===== config.mk =====
export PLATFORM = ihp-sg13g2
export DESIGN_NAME = uart_requester
export DESIGN_NICKNAME = d
export VERILOG_FILES = /design/src/rtl/uart_pkg.sv /design/src/rtl/uart_rx_core.sv /design/src/rtl/uart_requester.sv
export SDC_FILE = /design/constraint.sdc
export NUM_CORES = 1
export LEC_CHECK = 0
export ABC_AREA = 1
export BUFFER_PORTS_ARGS = -buffer_cell sg13g2_buf_4
export CAP_MARGIN = 0
export CELL_PAD_IN_SITES_DETAIL_PLACEMENT = 1
export CELL_PAD_IN_SITES_GLOBAL_PLACEMENT = 1
export CORE_MARGIN = 22
export CORE_UTILIZATION = 43
export DETAILED_ROUTE_END_ITERATION = 12
export PLACE_DENSITY_LB_ADDON = 0.15
export SYNTH_ARGS = -nofsm -noshare
export SYNTH_HDL_FRONTEND = slang
export SYNTH_SLANG_ARGS = --single-unit
export TNS_END_PERCENT = 30

===== constraint.sdc =====
create_clock -name clk_50mhz -period 1.1 [get_ports clk_50mhz]
set_input_delay 0.165 -clock clk_50mhz [delete_from_list [all_inputs] [get_ports clk_50mhz]]
set_output_delay 0.165 -clock clk_50mhz [all_outputs]
set_load 0.01 [all_outputs]

===== src/rtl/uart_pkg.sv =====
// Shared types and constants for the UART requester.
// Build option: define UART_REQ_PARITY_EN for 8E1 framing; otherwise frames are 8N1.
package uart_pkg;

    typedef enum logic [2:0] {
        IDLE,
        SEND,
        WAIT_B0,
        RECV_B0,
        WAIT_B1,
        RECV_B1,
        DONE
    } req_state_e;

    localparam int unsigned DEFAULT_CLKS_PER_BIT = 434;
    localparam int unsigned DEFAULT_TIMEOUT_BITS = 40;
    localparam int unsigned DATA_BITS            = 8;

`ifdef UART_REQ_PARITY_EN
    localparam int unsigned FRAME_LEN = 11;
`else
    localparam int unsigned FRAME_LEN = 10;
`endif

    localparam logic UART_IDLE_LEVEL = 1'b1;

    // Two-byte reply as delivered to local logic
    typedef struct packed {
        logic [7:0] code;
        logic [7:0] data;
    } uart_rsp_t;

    // Even parity: XOR of the data bits
    function automatic logic even_parity(input logic [7:0] d);
        return ^d;
    endfunction

endpackage


===== src/rtl/uart_rx_core.sv =====
// Receive path: rx synchroniser, start-bit qualification, mid-bit sampling and
// stop/parity checking for one byte. Starts only while armed by the requester.
// Build option: UART_REQ_PARITY_EN adds an even-parity check before the stop bit.
module uart_rx_core
    import uart_pkg::*;
#(
    parameter int unsigned CLKS_PER_BIT = DEFAULT_CLKS_PER_BIT
)
(
    input  logic       clk_50mhz,
    input  logic       reset,
    input  logic       rx,
    input  logic       enable,
    output logic       fall_c,
    output logic       glitch,
    output logic       byte_valid,
    output logic [7:0] rx_byte,
    output logic       err
);

    localparam int unsigned CNT_W    = $clog2(CLKS_PER_BIT);
    localparam int unsigned BIT_W    = $clog2(FRAME_LEN);
    localparam int unsigned HALF     = CLKS_PER_BIT / 2;
    localparam int unsigned STOP_IDX = FRAME_LEN - 1;

    logic             rx_meta;
    logic             rx_sync;
    logic             rx_prev;
    logic             active;
    logic [CNT_W-1:0] cnt;
    logic [CNT_W-1:0] limit;
    logic [BIT_W-1:0] bit_idx;
    logic [7:0]       shift;

    // Two-flop synchroniser plus one history flop for edge detection
    always_ff @(posedge clk_50mhz or negedge reset) begin
        if (!reset) begin
            rx_meta <= UART_IDLE_LEVEL;
            rx_sync <= UART_IDLE_LEVEL;
            rx_prev <= UART_IDLE_LEVEL;
        end else begin
            rx_meta <= rx;
            rx_sync <= rx_meta;
            rx_prev <= rx_sync;
        end
    end

    assign fall_c = rx_prev & ~rx_sync;

    // Start bit is checked half a bit in; every later sample is one bit apart
    assign limit = (bit_idx == '0) ? CNT_W'(HALF - 1) : CNT_W'(CLKS_PER_BIT - 1);

    // Bit sampler and frame checker
    always_ff @(posedge clk_50mhz or negedge reset) begin
        if (!reset) begin
            active     <= 1'b0;
            cnt        <= '0;
            bit_idx    <= '0;
            shift      <= '0;
            rx_byte    <= '0;
            byte_valid <= 1'b0;
            err        <= 1'b0;
            glitch     <= 1'b0;
        end else begin
            byte_valid <= 1'b0;
            err        <= 1'b0;
            glitch     <= 1'b0;
            if (!active) begin
                if (enable && fall_c) begin
                    active  <= 1'b1;
                    cnt     <= '0;
                    bit_idx <= '0;
                end
            end else if (cnt != limit) begin
                cnt <= cnt + 1'b1;
            end else begin
                cnt     <= '0;
                bit_idx <= bit_idx + 1'b1;
                if (bit_idx == '0) begin
                    if (rx_sync) begin
                        active <= 1'b0;
                        glitch <= 1'b1;
                    end
                end else if (bit_idx <= BIT_W'(DATA_BITS)) begin
                    shift <= {rx_sync, shift[7:1]};
`ifdef UART_REQ_PARITY_EN
                end else if (bit_idx != BIT_W'(STOP_IDX)) begin
                    if (rx_sync != even_parity(shift)) begin
                        active <= 1'b0;
                        err    <= 1'b1;
                    end
`endif
                end else begin
                    active <= 1'b0;
                    if (rx_sync) begin
                        byte_valid <= 1'b1;
                        rx_byte    <= shift;
                    end else begin
                        err <= 1'b1;
                    end
                end
            end
        end
    end

endmodule


===== src/rtl/uart_requester.sv =====
// Host-side UART initiator: sends one command byte, then collects a two-byte
// reply (code, data) with a per-byte start timeout.
// Build option: define UART_REQ_PARITY_EN for 8E1 frames in both directions.
module uart_requester
    import uart_pkg::*;
#(
    parameter int unsigned CLKS_PER_BIT = DEFAULT_CLKS_PER_BIT,
    parameter int unsigned TIMEOUT_BITS = DEFAULT_TIMEOUT_BITS
)
(
    input  logic       clk_50mhz,
    input  logic       reset,
    input  logic       req_valid,
    output logic       req_ready,
    input  logic [7:0] req_cmd,
    input  logic       rx,
    output logic       tx,
    output logic       rsp_valid,
    output logic [7:0] rsp_code,
    output logic [7:0] rsp_data,
    output logic       timeout,
    output logic       frame_err,
    output logic       busy
);

    localparam int unsigned CNT_W      = $clog2(CLKS_PER_BIT);
    localparam int unsigned BIT_W      = $clog2(FRAME_LEN);
    localparam int unsigned TMO_CYCLES = TIMEOUT_BITS * CLKS_PER_BIT;
    localparam int unsigned TMO_W      = $clog2(TMO_CYCLES);
    localparam int unsigned TXS_W      = FRAME_LEN - 1;

    req_state_e       state;
    logic [CNT_W-1:0] clk_cnt;
    logic [BIT_W-1:0] bit_cnt;
    logic [TMO_W-1:0] tmo_cnt;
    logic [TXS_W-1:0] tx_frame;
    logic [TXS_W-1:0] tx_load;
    logic [7:0]       code_shadow;
    logic [7:0]       data_shadow;
    uart_rsp_t        rsp_q;

    logic             rx_arm;
    logic             rx_fall_c;
    logic             rx_glitch;
    logic             rx_byte_valid;
    logic [7:0]       rx_byte;
    logic             rx_err;

    // Bits following the start bit, LSB first, stop bit last
`ifdef UART_REQ_PARITY_EN
    assign tx_load = {UART_IDLE_LEVEL, even_parity(req_cmd), req_cmd};
`else
    assign tx_load = {UART_IDLE_LEVEL, req_cmd};
`endif

    assign rx_arm   = (state == WAIT_B0) || (state == WAIT_B1);
    assign rsp_code = rsp_q.code;
    assign rsp_data = rsp_q.data;

    uart_rx_core #(
        .CLKS_PER_BIT (CLKS_PER_BIT)
    ) u_rx_core (
        .clk_50mhz  (clk_50mhz),
        .reset      (reset),
        .rx         (rx),
        .enable     (rx_arm),
        .fall_c     (rx_fall_c),
        .glitch     (rx_glitch),
        .byte_valid (rx_byte_valid),
        .rx_byte    (rx_byte),
        .err        (rx_err)
    );

    // Transaction FSM with registered outputs and inline TX shifter
    always_ff @(posedge clk_50mhz or negedge reset) begin
        if (!reset) begin
            state       <= IDLE;
            clk_cnt     <= '0;
            bit_cnt     <= '0;
            tmo_cnt     <= '0;
            tx_frame    <= '0;
            code_shadow <= '0;
            data_shadow <= '0;
            rsp_q       <= '0;
            tx          <= UART_IDLE_LEVEL;
            req_ready   <= 1'b0;
            busy        <= 1'b0;
            rsp_valid   <= 1'b0;
            timeout     <= 1'b0;
            frame_err   <= 1'b0;
        end else begin
            rsp_valid <= 1'b0;
            timeout   <= 1'b0;
            frame_err <= 1'b0;
            case (state)
                IDLE: begin
                    tx   <= UART_IDLE_LEVEL;
                    busy <= 1'b0;
                    if (req_valid && req_ready) begin
                        tx_frame  <= tx_load;
                        tx        <= 1'b0;
                        clk_cnt   <= '0;
                        bit_cnt   <= '0;
                        busy      <= 1'b1;
                        req_ready <= 1'b0;
                        state     <= SEND;
                    end else begin
                        req_ready <= 1'b1;
                    end
                end
                SEND: begin
                    if (clk_cnt == CNT_W'(CLKS_PER_BIT - 1)) begin
                        clk_cnt <= '0;
                        if (bit_cnt == BIT_W'(FRAME_LEN - 1)) begin
                            tx      <= UART_IDLE_LEVEL;
                            tmo_cnt <= '0;
                            state   <= WAIT_B0;
                        end else begin
                            bit_cnt  <= bit_cnt + 1'b1;
                            tx       <= tx_frame[0];
                            tx_frame <= {UART_IDLE_LEVEL, tx_frame[TXS_W-1:1]};
                        end
                    end else begin
                        clk_cnt <= clk_cnt + 1'b1;
                    end
                end
                WAIT_B0, WAIT_B1: begin
                    // A start edge in the expiry cycle still counts as in time
                    if (rx_fall_c) begin
                        state <= (state == WAIT_B0) ? RECV_B0 : RECV_B1;
                    end else if (tmo_cnt == TMO_W'(TMO_CYCLES - 1)) begin
                        timeout <= 1'b1;
                        busy    <= 1'b0;
                        state   <= IDLE;
                    end else begin
                        tmo_cnt <= tmo_cnt + 1'b1;
                    end
                end
                RECV_B0: begin
                    if (rx_glitch) begin
                        state <= WAIT_B0;
                    end else if (rx_err) begin
                        frame_err <= 1'b1;
                        busy      <= 1'b0;
                        state     <= IDLE;
                    end else if (rx_byte_valid) begin
                        code_shadow <= rx_byte;
                        tmo_cnt     <= '0;
                        state       <= WAIT_B1;
                    end
                end
                RECV_B1: begin
                    if (rx_glitch) begin
                        state <= WAIT_B1;
                    end else if (rx_err) begin
                        frame_err <= 1'b1;
                        busy      <= 1'b0;
                        state     <= IDLE;
                    end else if (rx_byte_valid) begin
                        data_shadow <= rx_byte;
                        state       <= DONE;
                    end
                end
                DONE: begin
                    rsp_q     <= '{code: code_shadow, data: data_shadow};
                    rsp_valid <= 1'b1;
                    busy      <= 1'b0;
                    state     <= IDLE;
                end
                default: begin
                    busy  <= 1'b0;
                    state <= IDLE;
                end
            endcase
        end
    end

endmodule


==> results.sh, run 1 <==
export IMPL_status="finished with violations"
export IMPL_violations="fanout limit, setup timing"
export IMPL_yosysTopAreaCellShare_pct=58.8
export IMPL_synth_simple_gate_area_share_pct=21.7
export IMPL_die_x_um=193
export IMPL_clock_path_buffers=3
export IMPL_rsz0062_at_grt="true"
export IMPL_max_slew_margin_pct=91.5
export IMPL_synthMuxAreaShare_pct=3.06
export IMPL_htree_levels=5
export IMPL_hp_start="req_cmd[0]"
export IMPL_hold_viol_final=0
export IMPL_syn_area_um2=9490
export IMPL_totalWireLength_mm=20.9
export IMPL_initial_utilization_pct=43.4
export IMPL_drv_fanout=1
export IMPL_synth_cells=583
export IMPL_final_cells=854
export IMPL_worstReg2RegStart="state[0]"
export IMPL_rr_worst_depth=12
export IMPL_grt_usage_pct=7.60
export IMPL_clkSlewWorstSetupHoldPaths_ps=20
export IMPL_firstDrtPassIters=4
export IMPL_drcViolationCount=0
export IMPL_yosys_area_top_type="dfrbpq_1"
export IMPL_synth_compound_area_share_pct=9.67
export IMPL_synth_xor_area_share_pct=0.612
export IMPL_pin_count=34
export IMPL_final_cell_mix="139 x buf_1, 106 x dfrbpq_1, 81 x nand2_1"
export IMPL_yosysSeqAreaShare_pct=58.8
export IMPL_layout_commonest_cell="buf_1"
export IMPL_placedCellCount=768
export IMPL_crit_buf_inv=4
export IMPL_slowest_delay_ps=200
export IMPL_area_delta_synth_final_pct=42.5
export IMPL_n_tap_cell=0
export IMPL_hold_path_endpoint="tx_frame[0]"
export IMPL_synth_cell_types=26
export IMPL_drtAntennaViolNets=0
export IMPL_insertion_delay_ps=370
export IMPL_crit_chain="buf_1, nand3_1, buf_1, nor2_1, a21oi_1, nand3_1, nor2_2, inv_2, nor2_1, inv_1, nand2_2, nor2b_1"
export IMPL_die_area_um2=37100
export IMPL_coreArea_um2=21900
export IMPL_timing_critical_path_max_delay_family="simple AND/OR/NAND/NOR gates"
export IMPL_layout_min_cycle_time_ps=1320
export IMPL_ys_warnings_count=1
export IMPL_postLayoutCellArea_um2=13500
export IMPL_synth_seq_cells=114
export IMPL_crit_fanout=5
export IMPL_fin_nets=854
export IMPL_fp_row_count=39
export IMPL_drt_initial_drc_count=201
export IMPL_antenna_found_initial=0
export IMPL_die_h_um=193
export IMPL_p_leak_nw=532
export IMPL_setup_slack_ps=-222
export IMPL_p_per_area_nw_per_um2=869
export IMPL_gp_congestion=0.478
export IMPL_skew_ps=7.04
export IMPL_place_area_um2=11200
export IMPL_start_kind="flip-flop"
export IMPL_hold_depth=3
export IMPL_syn_avg_cell_area_um2=16.3
export IMPL_cts_root_buffer="buf_8"
export IMPL_setup_worst_path_class="reg2reg"
export IMPL_critPathCaptureType="flip-flop"
export IMPL_grt_pass1_vias=5028
export IMPL_worstMarginPinSlew_ps=213
export IMPL_n_antenna_cell=0
export IMPL_detail_route_vias_per_cell=5.57
export IMPL_hold_class="in2reg"
export IMPL_globalRoute_totalOverflow=0
export IMPL_cp_arrival_ps=1570
export IMPL_r2r_end="tmo_cnt[14]"
export IMPL_vias=4753
export IMPL_cap_violations=0
export IMPL_drv_slew=0
export IMPL_port_buffers=33
export IMPL_fmax_ghz=0.757
export IMPL_dp_hpwl_mm=14.4
export IMPL_r2r_slack_ps=-220
export IMPL_synth_area_leaders="dfrbpq_1 59%, nand2_1 8.6%, o21ai_1 6.0%"
export IMPL_final_util_pct=61.9
export IMPL_wire_per_inst_um=24.5
export IMPL_drive_gt1_share_pct=27.8
export IMPL_crit_path_top_delay_cell="dfrbpq_2"
export IMPL_grt_pass1_wl_mm=32.7
export IMPL_cts_buffers=49
export IMPL_clock_sinks=114
export IMPL_worst_ir_drop_vdd_v=0.0172
export IMPL_cts_tree="done"
export IMPL_synth_comb_area_leader="simple AND/OR/NAND/NOR gates"
export IMPL_grt_max_degree=17
export IMPL_worst_ep_required_time_ps=1350
export IMPL_final_period_utilization_pct=120
export IMPL_final_setup_tns_ps=-7230
export IMPL_setup_viol=67
export IMPL_synth_fp_nets=595
## tightest hold or removal path: cells and delay by family
kind                   cells  cell delay (ps)
AOI/OAI and AO/OA          2              170
buffers and inverters      1               60
## cell type report
cell class / count / area [um2]
multi-input cells: 374 / 3650
flip-flops and latches: 114 / 5600
fillers: 1406 / 8330
repair buffers: 224 / 2230
clock inverters: 14 / 76.2
inverters: 79 / 474
clock buffers: 49 / 1500
## routing by layer
layer | track usage (%) | up-vias | share of wire, % | routed length (um)
Metal1 | - | 2528 | - | -
Metal2 | 21.4 | 2166 | 62 | 12900
Metal3 | 10.4 | 59 | 37 | 7690
Metal4 | 0 | 0 | 1.3 | 282
Metal5 | 0 | - | 0 | 0
## synth_stat cells
cell / count
xor2_1: 2
xnor2_1: 2
nor3_2: 2
inv_1: 74
dfrbpq_1: 114
a21oi_1: 37
inv_4: 1
nand3b_1: 3
buf_1: 9
nand2b_1: 6
mux2_1: 16
buf_2: 5
buf_4: 2
nor2_2: 6
and3_1: 1
a22oi_1: 1
nand4_1: 6
nor3_1: 20
nor2_1: 51
nand3_1: 35
o21ai_1: 63
nand2_2: 3
nand2_1: 112
inv_2: 4
nor4_1: 2
nor2b_1: 6
## kinds of logic after synthesis
logic type      after synthesis
compound gates              101
simple gates                253
xor+xnor                      4
flops                       114
mux                          16
buf+inv                      95
## report_power, final
group	switching, mW	internal (mW)	total, mW
Clock	1.73	4.34	6.07
Sequential	0.00463	5.54	5.55
Combinational	0.0880	0.0542	0.142
## sequential cells by signal (all words and copies together), names as in the netlist, 3 cells and up
register,flops
tmo_cnt,15
clk_cnt,9
tx_frame,9
u_rx_core.cnt,9
code_shadow,8
data_shadow,8
rsp_code,8
rsp_data,8
u_rx_core.rx_byte,8
u_rx_core.shift,8
bit_cnt,4
u_rx_core.bit_idx,4
state,3
## worst max-delay path by stage
stage          cells past startpoint  slack, ps                  from                  to
2_1_floorplan                      9        -70  u_rx_core.bit_idx[0]  u_rx_core.shift[0]
3_3_place_gp                      12       -160              state[0]         tmo_cnt[14]
3_5_place_dp                      11       -220              state[0]         tmo_cnt[13]
4_1_cts                           12       -160              state[0]         tmo_cnt[13]
5_1_grt                           12       -300              state[0]         tmo_cnt[14]
6_report                          12       -220              state[0]         tmo_cnt[14]
## stage by stage
| stage | power (mW) | hold slack (ps) | worst slack (ps) |
|---|---|---|---|
| floorplan | 5.61 | 184 | -70.3 |
| global placement | 5.72 | 185 | -161 |
| detailed placement | 5.72 | 185 | -217 |
| CTS | 11.8 | 34.4 | -163 |
| global route | 12.1 | 56.1 | -295 |
| finish | 11.8 | 66.2 | -222 |
## repair_timing
item | 4_1_cts | 5_1_grt
pin swaps | 9 | 19
setup buffers | 14 | 11
hold buffers | 2 | 0
gates resized for setup | 60 | 62
cloned | 0 | 0
endpoints found under the setup margin | 86 | 87
endpoints found under the hold margin | 2 | 0
Power figures use the tool's default switching activity.
==> run 2: changes to the inputs <==
--- a/config.mk
+++ b/config.mk
@@ -13,7 +13,7 @@
 export CORE_MARGIN = 22
 export CORE_UTILIZATION = 43
 export DETAILED_ROUTE_END_ITERATION = 12
-export PLACE_DENSITY_LB_ADDON = 0.15
+export PLACE_DENSITY = 0.85
 export SYNTH_ARGS = -nofsm -noshare
 export SYNTH_HDL_FRONTEND = slang
 export SYNTH_SLANG_ARGS = --single-unit
==> constraint.sdc (replaced) <==
create_clock -name clk_50mhz -period 1.2 [get_ports clk_50mhz]
set_input_delay 0.18 -clock clk_50mhz [delete_from_list [all_inputs] [get_ports clk_50mhz]]
set_output_delay 0.18 -clock clk_50mhz [all_outputs]
set_load 0.01 [all_outputs]
==> results.sh, run 2 (same netlist as run 1, synthesis figures left out) <==
export IMPL_status="finished with violations"
export IMPL_violations="fanout limit, setup timing"
export IMPL_drive_gt1_share_pct=31.4
export IMPL_p_sw_share_pct=17.2
export IMPL_drv_fanout=1
export IMPL_crit_top_cell="nand3_1"
export IMPL_largest_reg_flops=15
export IMPL_multi_input_area_um2=3710
export IMPL_vias=5622
export IMPL_power_switching_mw=1.90
export IMPL_grt_pass1_wl_mm=39.2
export IMPL_drv_slew=0
export IMPL_start_kind="flip-flop"
export IMPL_wire_per_inst_um=37.0
export IMPL_crit_fanout=8
export IMPL_crit_path_top_delay_cell="o21ai_1"
export IMPL_final_cells=814
export IMPL_fmax_ghz=0.648
export IMPL_seqPwrFrac_pct=46.2
export IMPL_n_tap_cell=0
export IMPL_n_antenna_cell=0
export IMPL_seq_area_um2=5600
export IMPL_cap_violations=0
export IMPL_postLayoutCellArea_um2=13300
export IMPL_fin_nets=814
export IMPL_slowest_delay_ps=260
export IMPL_clkSlewWorstSetupHoldPaths_ps=30
export IMPL_cts_tree="done"
export IMPL_grt_max_degree=17
export IMPL_globalRoute_totalOverflow=0
export IMPL_critPathCaptureType="flip-flop"
export IMPL_total_power_mw=11.0
export IMPL_drtAntennaViolNets=0
export IMPL_placedCellCount=703
export IMPL_r2r_slack_ps=-340
export IMPL_max_slew_margin_pct=87.9
export IMPL_final_period_utilization_pct=129
export IMPL_internal_power_mw=9.11
export IMPL_area_delta_synth_final_pct=40.5
export IMPL_worst_ep_required_time_ps=1450
export IMPL_layout_commonest_cell="buf_1"
export IMPL_cts_buffers=49
export IMPL_totalWireLength_mm=30.1
export IMPL_hp_start="req_cmd[0]"
export IMPL_hold_class="in2reg"
export IMPL_dp_hpwl_mm=13.6
export IMPL_crit_start="u_rx_core.bit_idx[3]"
export IMPL_cp_arrival_ps=1790
export IMPL_clock_path_buffers=3
export IMPL_clock_sinks=114
export IMPL_crit_chain="inv_2, nand3_1, o21ai_1, nand3_1, buf_4, nor3_2, buf_8, nand2_1, nand2_2"
export IMPL_n_fill_cell=1405
export IMPL_setup_slack_ps=-344
export IMPL_rsz0062_at_grt="true"
export IMPL_grt_pass1_vias=5152
export IMPL_setup_worst_path_class="reg2reg"
export IMPL_gp_congestion=0.469
export IMPL_final_cell_mix="105 x buf_1, 104 x dfrbpq_1, 73 x inv_1"
export IMPL_insertion_delay_ps=380
export IMPL_port_buffers=33
export IMPL_p_leak_nw=547
export IMPL_skew_ps=13.7
export IMPL_layout_min_cycle_time_ps=1540
export IMPL_p_comb_share_pct=1.2
export IMPL_crit_buf_inv=3
export IMPL_firstDrtPassIters=4
export IMPL_hold_depth=3
export IMPL_initial_utilization_pct=43.4
export IMPL_top_register="tmo_cnt"
export IMPL_pin_count=34
export IMPL_die_x_um=193
export IMPL_die_h_um=193
export IMPL_cts_root_buffer="buf_8"
export IMPL_rr_worst_depth=9
export IMPL_drcViolationCount=0
export IMPL_final_util_pct=61.0
export IMPL_detail_route_vias_per_cell=6.91
export IMPL_p_clk_share_pct=52.6
export IMPL_die_area_um2=37100
export IMPL_place_area_um2=10700
export IMPL_coreArea_um2=21900
export IMPL_timing_critical_path_max_delay_family="simple AND/OR/NAND/NOR gates"
export IMPL_antenna_found_initial=0
export IMPL_worst_ir_drop_vdd_v=0.0113
export IMPL_r2r_end="u_rx_core.shift[2]"
export IMPL_hold_path_endpoint="tx_frame[0]"
export IMPL_p_per_area_nw_per_um2=826
export IMPL_setup_viol=72
export IMPL_hold_viol_final=0
export IMPL_htree_levels=5
export IMPL_worstMarginPinSlew_ps=304
export IMPL_fp_row_count=39
export IMPL_grt_usage_pct=9.41
export IMPL_drt_initial_drc_count=447
export IMPL_worstReg2RegStart="u_rx_core.bit_idx[3]"
[run 2: cell count changes in the layout (fill, tap and decap cells not counted), moves of 3 or more]
cell     change
buf_1       -34
buf_2        -7
buf_4        +3
inv_1        -4
nand2_1     -16
nand2_2     +16
nor2_1       -3
nor2_2       +3
[run 2: worst reg2reg max path: stages, from the launching register on]
cell      delay [ps]
dfrbpq_1         190
inv_2             60
nand3_1          200
o21ai_1          260
nand3_1          150
buf_4            130
nor3_2           120
buf_8            130
nand2_1          110
nand2_2           70
[run 2: layer usage]
layer	wire length [um]	track usage, %	vias up	part of all wire [%]
Metal1	-	-	2450	-
Metal2	17200	27.9	2791	57
Metal3	9740	11.4	381	32
Metal4	3220	0.379	0	11
Metal5	0	0	-	0
[run 2: how the worst max path moves through the flow]
stage                            to  slack (ps)  cells after the start
6_report         u_rx_core.shift[2]        -340                      9
2_1_floorplan    u_rx_core.shift[0]          20                      9
5_1_grt        u_rx_core.rx_byte[3]        -420                      9
3_3_place_gp               state[0]         -80                     11
3_5_place_dp               state[0]        -200                     11
4_1_cts          u_rx_core.shift[0]        -120                     10
[run 2: layout make-up]
type                            instances  area share, %
Clock buffer                           49           11.3
Timing Repair Buffer                  184           14.6
Inverter                               79           3.71
Clock inverter                         14          0.572
Sequential cell                       114           42.0
Multi-Input combinational cell        374           27.8
[run 2: metrics by stage]
step	setup WS, ps	hold WS, ps	TNS [ps]
after floorplan	21.5	184	0
after global placement	-83.9	184	-437
after global routing	-421	56.4	-17740
after CTS	-115	46.4	-1980
final	-344	84.3	-12970
after detailed placement	-200	188	-4080
[run 2: power groups by stage]
stage               combinational [mW]  clock (mW)  sequential, mW
finish                           0.136        5.79            5.08
global route                     0.146        5.98            5.08
CTS                              0.129        5.65            5.09
detailed placement               0.120           0            5.12
global placement                 0.114           0            5.12
floorplan                       0.0205           0            5.12
[run 2: timing repair]
item                                    in CTS  in global routing
setup buffers                               28                 25
hold buffers                                 1                  0
endpoints found under the hold margin        1                  0
endpoints found under the setup margin      94                101
gates resized for setup                     68                 88
pin swaps                                   22                 34
==> run 3: changes to the inputs <==
--- a/config.mk
+++ b/config.mk
@@ -5,15 +5,15 @@
 export SDC_FILE = /design/constraint.sdc
 export NUM_CORES = 1
 export LEC_CHECK = 0
-export ABC_AREA = 1
 export BUFFER_PORTS_ARGS = -buffer_cell sg13g2_buf_4
 export CAP_MARGIN = 0
 export CELL_PAD_IN_SITES_DETAIL_PLACEMENT = 1
 export CELL_PAD_IN_SITES_GLOBAL_PLACEMENT = 1
 export CORE_MARGIN = 22
-export CORE_UTILIZATION = 43
+export CORE_UTILIZATION = 50
 export DETAILED_ROUTE_END_ITERATION = 12
-export PLACE_DENSITY = 0.85
+export PLACE_DENSITY = 0.9
+export REMOVE_ABC_BUFFERS = 1
 export SYNTH_ARGS = -nofsm -noshare
 export SYNTH_HDL_FRONTEND = slang
 export SYNTH_SLANG_ARGS = --single-unit
==> constraint.sdc (replaced) <==
create_clock -name clk_50mhz -period 1.7 [get_ports clk_50mhz]
set_input_delay 0.255 -clock clk_50mhz [delete_from_list [all_inputs] [get_ports clk_50mhz]]
set_output_delay 0.255 -clock clk_50mhz [all_outputs]
set_load 0.01 [all_outputs]
==> results.sh, run 3 <==
export IMPL_postLayoutCellArea_um2=12300
export IMPL_crit_fanout=8
export IMPL_synth_cell_types=33
export IMPL_clock_sinks=114
export IMPL_cts_buffers=49
export IMPL_use_metal2_pct=26.3
export IMPL_final_cell_mix="114 x dfrbpq_1, 70 x mux2_1, 44 x o21ai_1"
export IMPL_worstMarginPinSlew_ps=555
export IMPL_setup_worst_path_class="reg2reg"
export IMPL_synth_cells=543
export IMPL_layout_commonest_cell="dfrbpq_1"
export IMPL_grt_usage_pct=9.02
export IMPL_hold_viol_final=0
export IMPL_area_delta_synth_final_pct=18.8
export IMPL_final_period_utilization_pct=91.6
export IMPL_cts_root_buffer="buf_8"
export IMPL_wire_per_inst_um=36.8
export IMPL_rsz0062_at_grt="false"
export IMPL_hold_class="in2reg"
export IMPL_synth_comb_area_leader="simple AND/OR/NAND/NOR gates"
export IMPL_n_antenna_cell=0
export IMPL_skew_ps=9.54
export IMPL_port_buffers=33
export IMPL_p_leak_nw=518
export IMPL_critPathCaptureType="flip-flop"
export IMPL_r2r_slack_ps=140
export IMPL_syn_area_um2=10300
export IMPL_clkSlewWorstSetupHoldPaths_ps=30
export IMPL_drive_gt1_share_pct=14.9
export IMPL_metal4_usage_pct=0.567
export IMPL_gp_congestion=0.499
export IMPL_clock_path_buffers=3
export IMPL_ys_flop_type="dfrbpq_1"
export IMPL_detail_route_vias_per_cell=7.32
export IMPL_setup_slack_ps=142
export IMPL_layout_min_cycle_time_ps=1560
export IMPL_rr_worst_depth=6
export IMPL_synth_simple_gate_area_share_pct=17.4
export IMPL_coreArea_um2=20100
export IMPL_totalWireLength_mm=23.7
export IMPL_worstReg2RegStart="clk_cnt[0]"
export IMPL_cts_tree="done"
export IMPL_die_area_um2=35200
export IMPL_die_x_um=188
export IMPL_cap_violations=0
export IMPL_cp_arrival_ps=1800
export IMPL_insertion_delay_ps=370
export IMPL_yosysSeqAreaShare_pct=54.1
export IMPL_violations="fanout limit"
export IMPL_final_util_pct=61.1
export IMPL_synth_xor_area_share_pct=0.985
export IMPL_multi_input_area_um2=4080
export IMPL_drv_fanout=1
export IMPL_place_area_um2=10700
export IMPL_firstDrtPassIters=4
export IMPL_crit_start="clk_cnt[0]"
export IMPL_total_power_mw=7.67
export IMPL_cts_setup_buffers=0
export IMPL_p_per_area_nw_per_um2=625
export IMPL_htree_levels=5
export IMPL_antenna_found_initial=0
export IMPL_synth_compound_area_share_pct=8.93
export IMPL_worst_ep_required_time_ps=1940
export IMPL_post_cts_resized=0
export IMPL_synthMuxAreaShare_pct=12.3
export IMPL_final_setup_tns_ps=0
export IMPL_drtAntennaViolNets=0
export IMPL_synth_seq_cells=114
export IMPL_grt_pass1_vias=4754
export IMPL_dp_hpwl_mm=13.9
export IMPL_setup_viol=0
export IMPL_max_slew_margin_pct=77.9
export IMPL_crit_path_end="tx_frame[6]"
export IMPL_grtUsagemetal3_pct=11.1
export IMPL_initial_utilization_pct=51.4
export IMPL_start_kind="flip-flop"
export IMPL_ys_warnings_count=1
export IMPL_vias=4714
export IMPL_fp_row_count=37
export IMPL_grt_pass1_wl_mm=36.5
export IMPL_hold_depth=3
export IMPL_n_tap_cell=0
export IMPL_worst_ir_drop_vdd_v=0.00494
export IMPL_status="finished with violations"
export IMPL_fmax_ghz=0.642
export IMPL_seq_area_um2=5580
export IMPL_top_register="tmo_cnt"
export IMPL_globalRoute_totalOverflow=0
export IMPL_n_fill_cell=1173
export IMPL_yosys_area_top_type="dfrbpq_1"
export IMPL_drcViolationCount=0
export IMPL_largest_reg_flops=15
export IMPL_drv_slew=0
export IMPL_fin_nets=644
export IMPL_die_h_um=188
export IMPL_synth_area_leaders="dfrbpq_1 54%, mux2_1 12%, o21ai_1 3.9%"
export IMPL_synth_most_common_cell="dfrbpq_1"
export IMPL_syn_avg_cell_area_um2=19.0
export IMPL_pin_count=34
export IMPL_post_place_ws_ps=276
export IMPL_drt_initial_drc_count=274
export IMPL_grt_max_degree=17
export IMPL_synth_common_cells="114 x dfrbpq_1, 70 x mux2_1, 44 x o21ai_1"
export IMPL_yosysTopAreaCellShare_pct=54.1
export IMPL_gr_max_usage_layer="Metal2"
export IMPL_r2r_end="tx_frame[6]"
[run 3: how the worst min path moves through the flow]
stage / startpoint / endpoint
after CTS: req_cmd[7] / tx_frame[7]
after detailed placement: u_rx_core.rx_meta / u_rx_core.rx_sync
after global routing: req_cmd[7] / tx_frame[7]
after global placement: u_rx_core.rx_meta / u_rx_core.rx_sync
final: req_cmd[7] / tx_frame[7]
after floorplan: u_rx_core.rx_meta / u_rx_core.rx_sync
[run 3: layout make-up]
type | count | share of cell area, %
Clock buffer | 49 | 12.3
Clock inverter | 14 | 0.621
Timing Repair Buffer | 80 | 6.92
Sequential cell | 114 | 45.5
Inverter | 30 | 1.35
Multi-Input combinational cell | 357 | 33.3
[run 3: worst max-delay path, stage by stage, from the launching register on]
cell and delay (ps):
dfrbpq_1 260, nand2b_1 130, nor2_1 230, nand4_1 210, nand2_1 260, buf_1 160, mux2_1 180
[run 3: kinds of logic (layout without fill, tap and decap cells)]
group                  after synthesis  count (layout)
buffers and inverters               72             173
multiplexers                        70              70
AO/OA/AOI/OAI                       90              90
XOR/XNOR                             7               7
AND/OR/NAND/NOR                    190             190
flip-flops                         114             114
[run 3: stage by stage]
stage	std cells	hold WS (ps)
after global routing	644	181
after global placement	580	185
after floorplan	501	184
after detailed placement	580	185
final	644	185
after CTS	644	179
[run 3: where the power goes]
group / switching (mW) / total, mW / internal, mW
registers: 0.00208 / 3.60 / 3.60
logic: 0.0493 / 0.0723 / 0.0229
clock network: 1.19 / 4.00 / 2.81
[run 3: timing repair]
action / in CTS / in global routing
endpoints found under the setup margin: 0 / 0
endpoints found under the hold margin: 1 / 0
hold buffers: 1 / 0
[run 3: per-layer routing]
layer / routed length (um) / up-vias
Metal5: 2 / -
Metal4: 1130 / 2
Metal3: 8430 / 149
Metal2: 14100 / 2378
Metal1: - / 2185
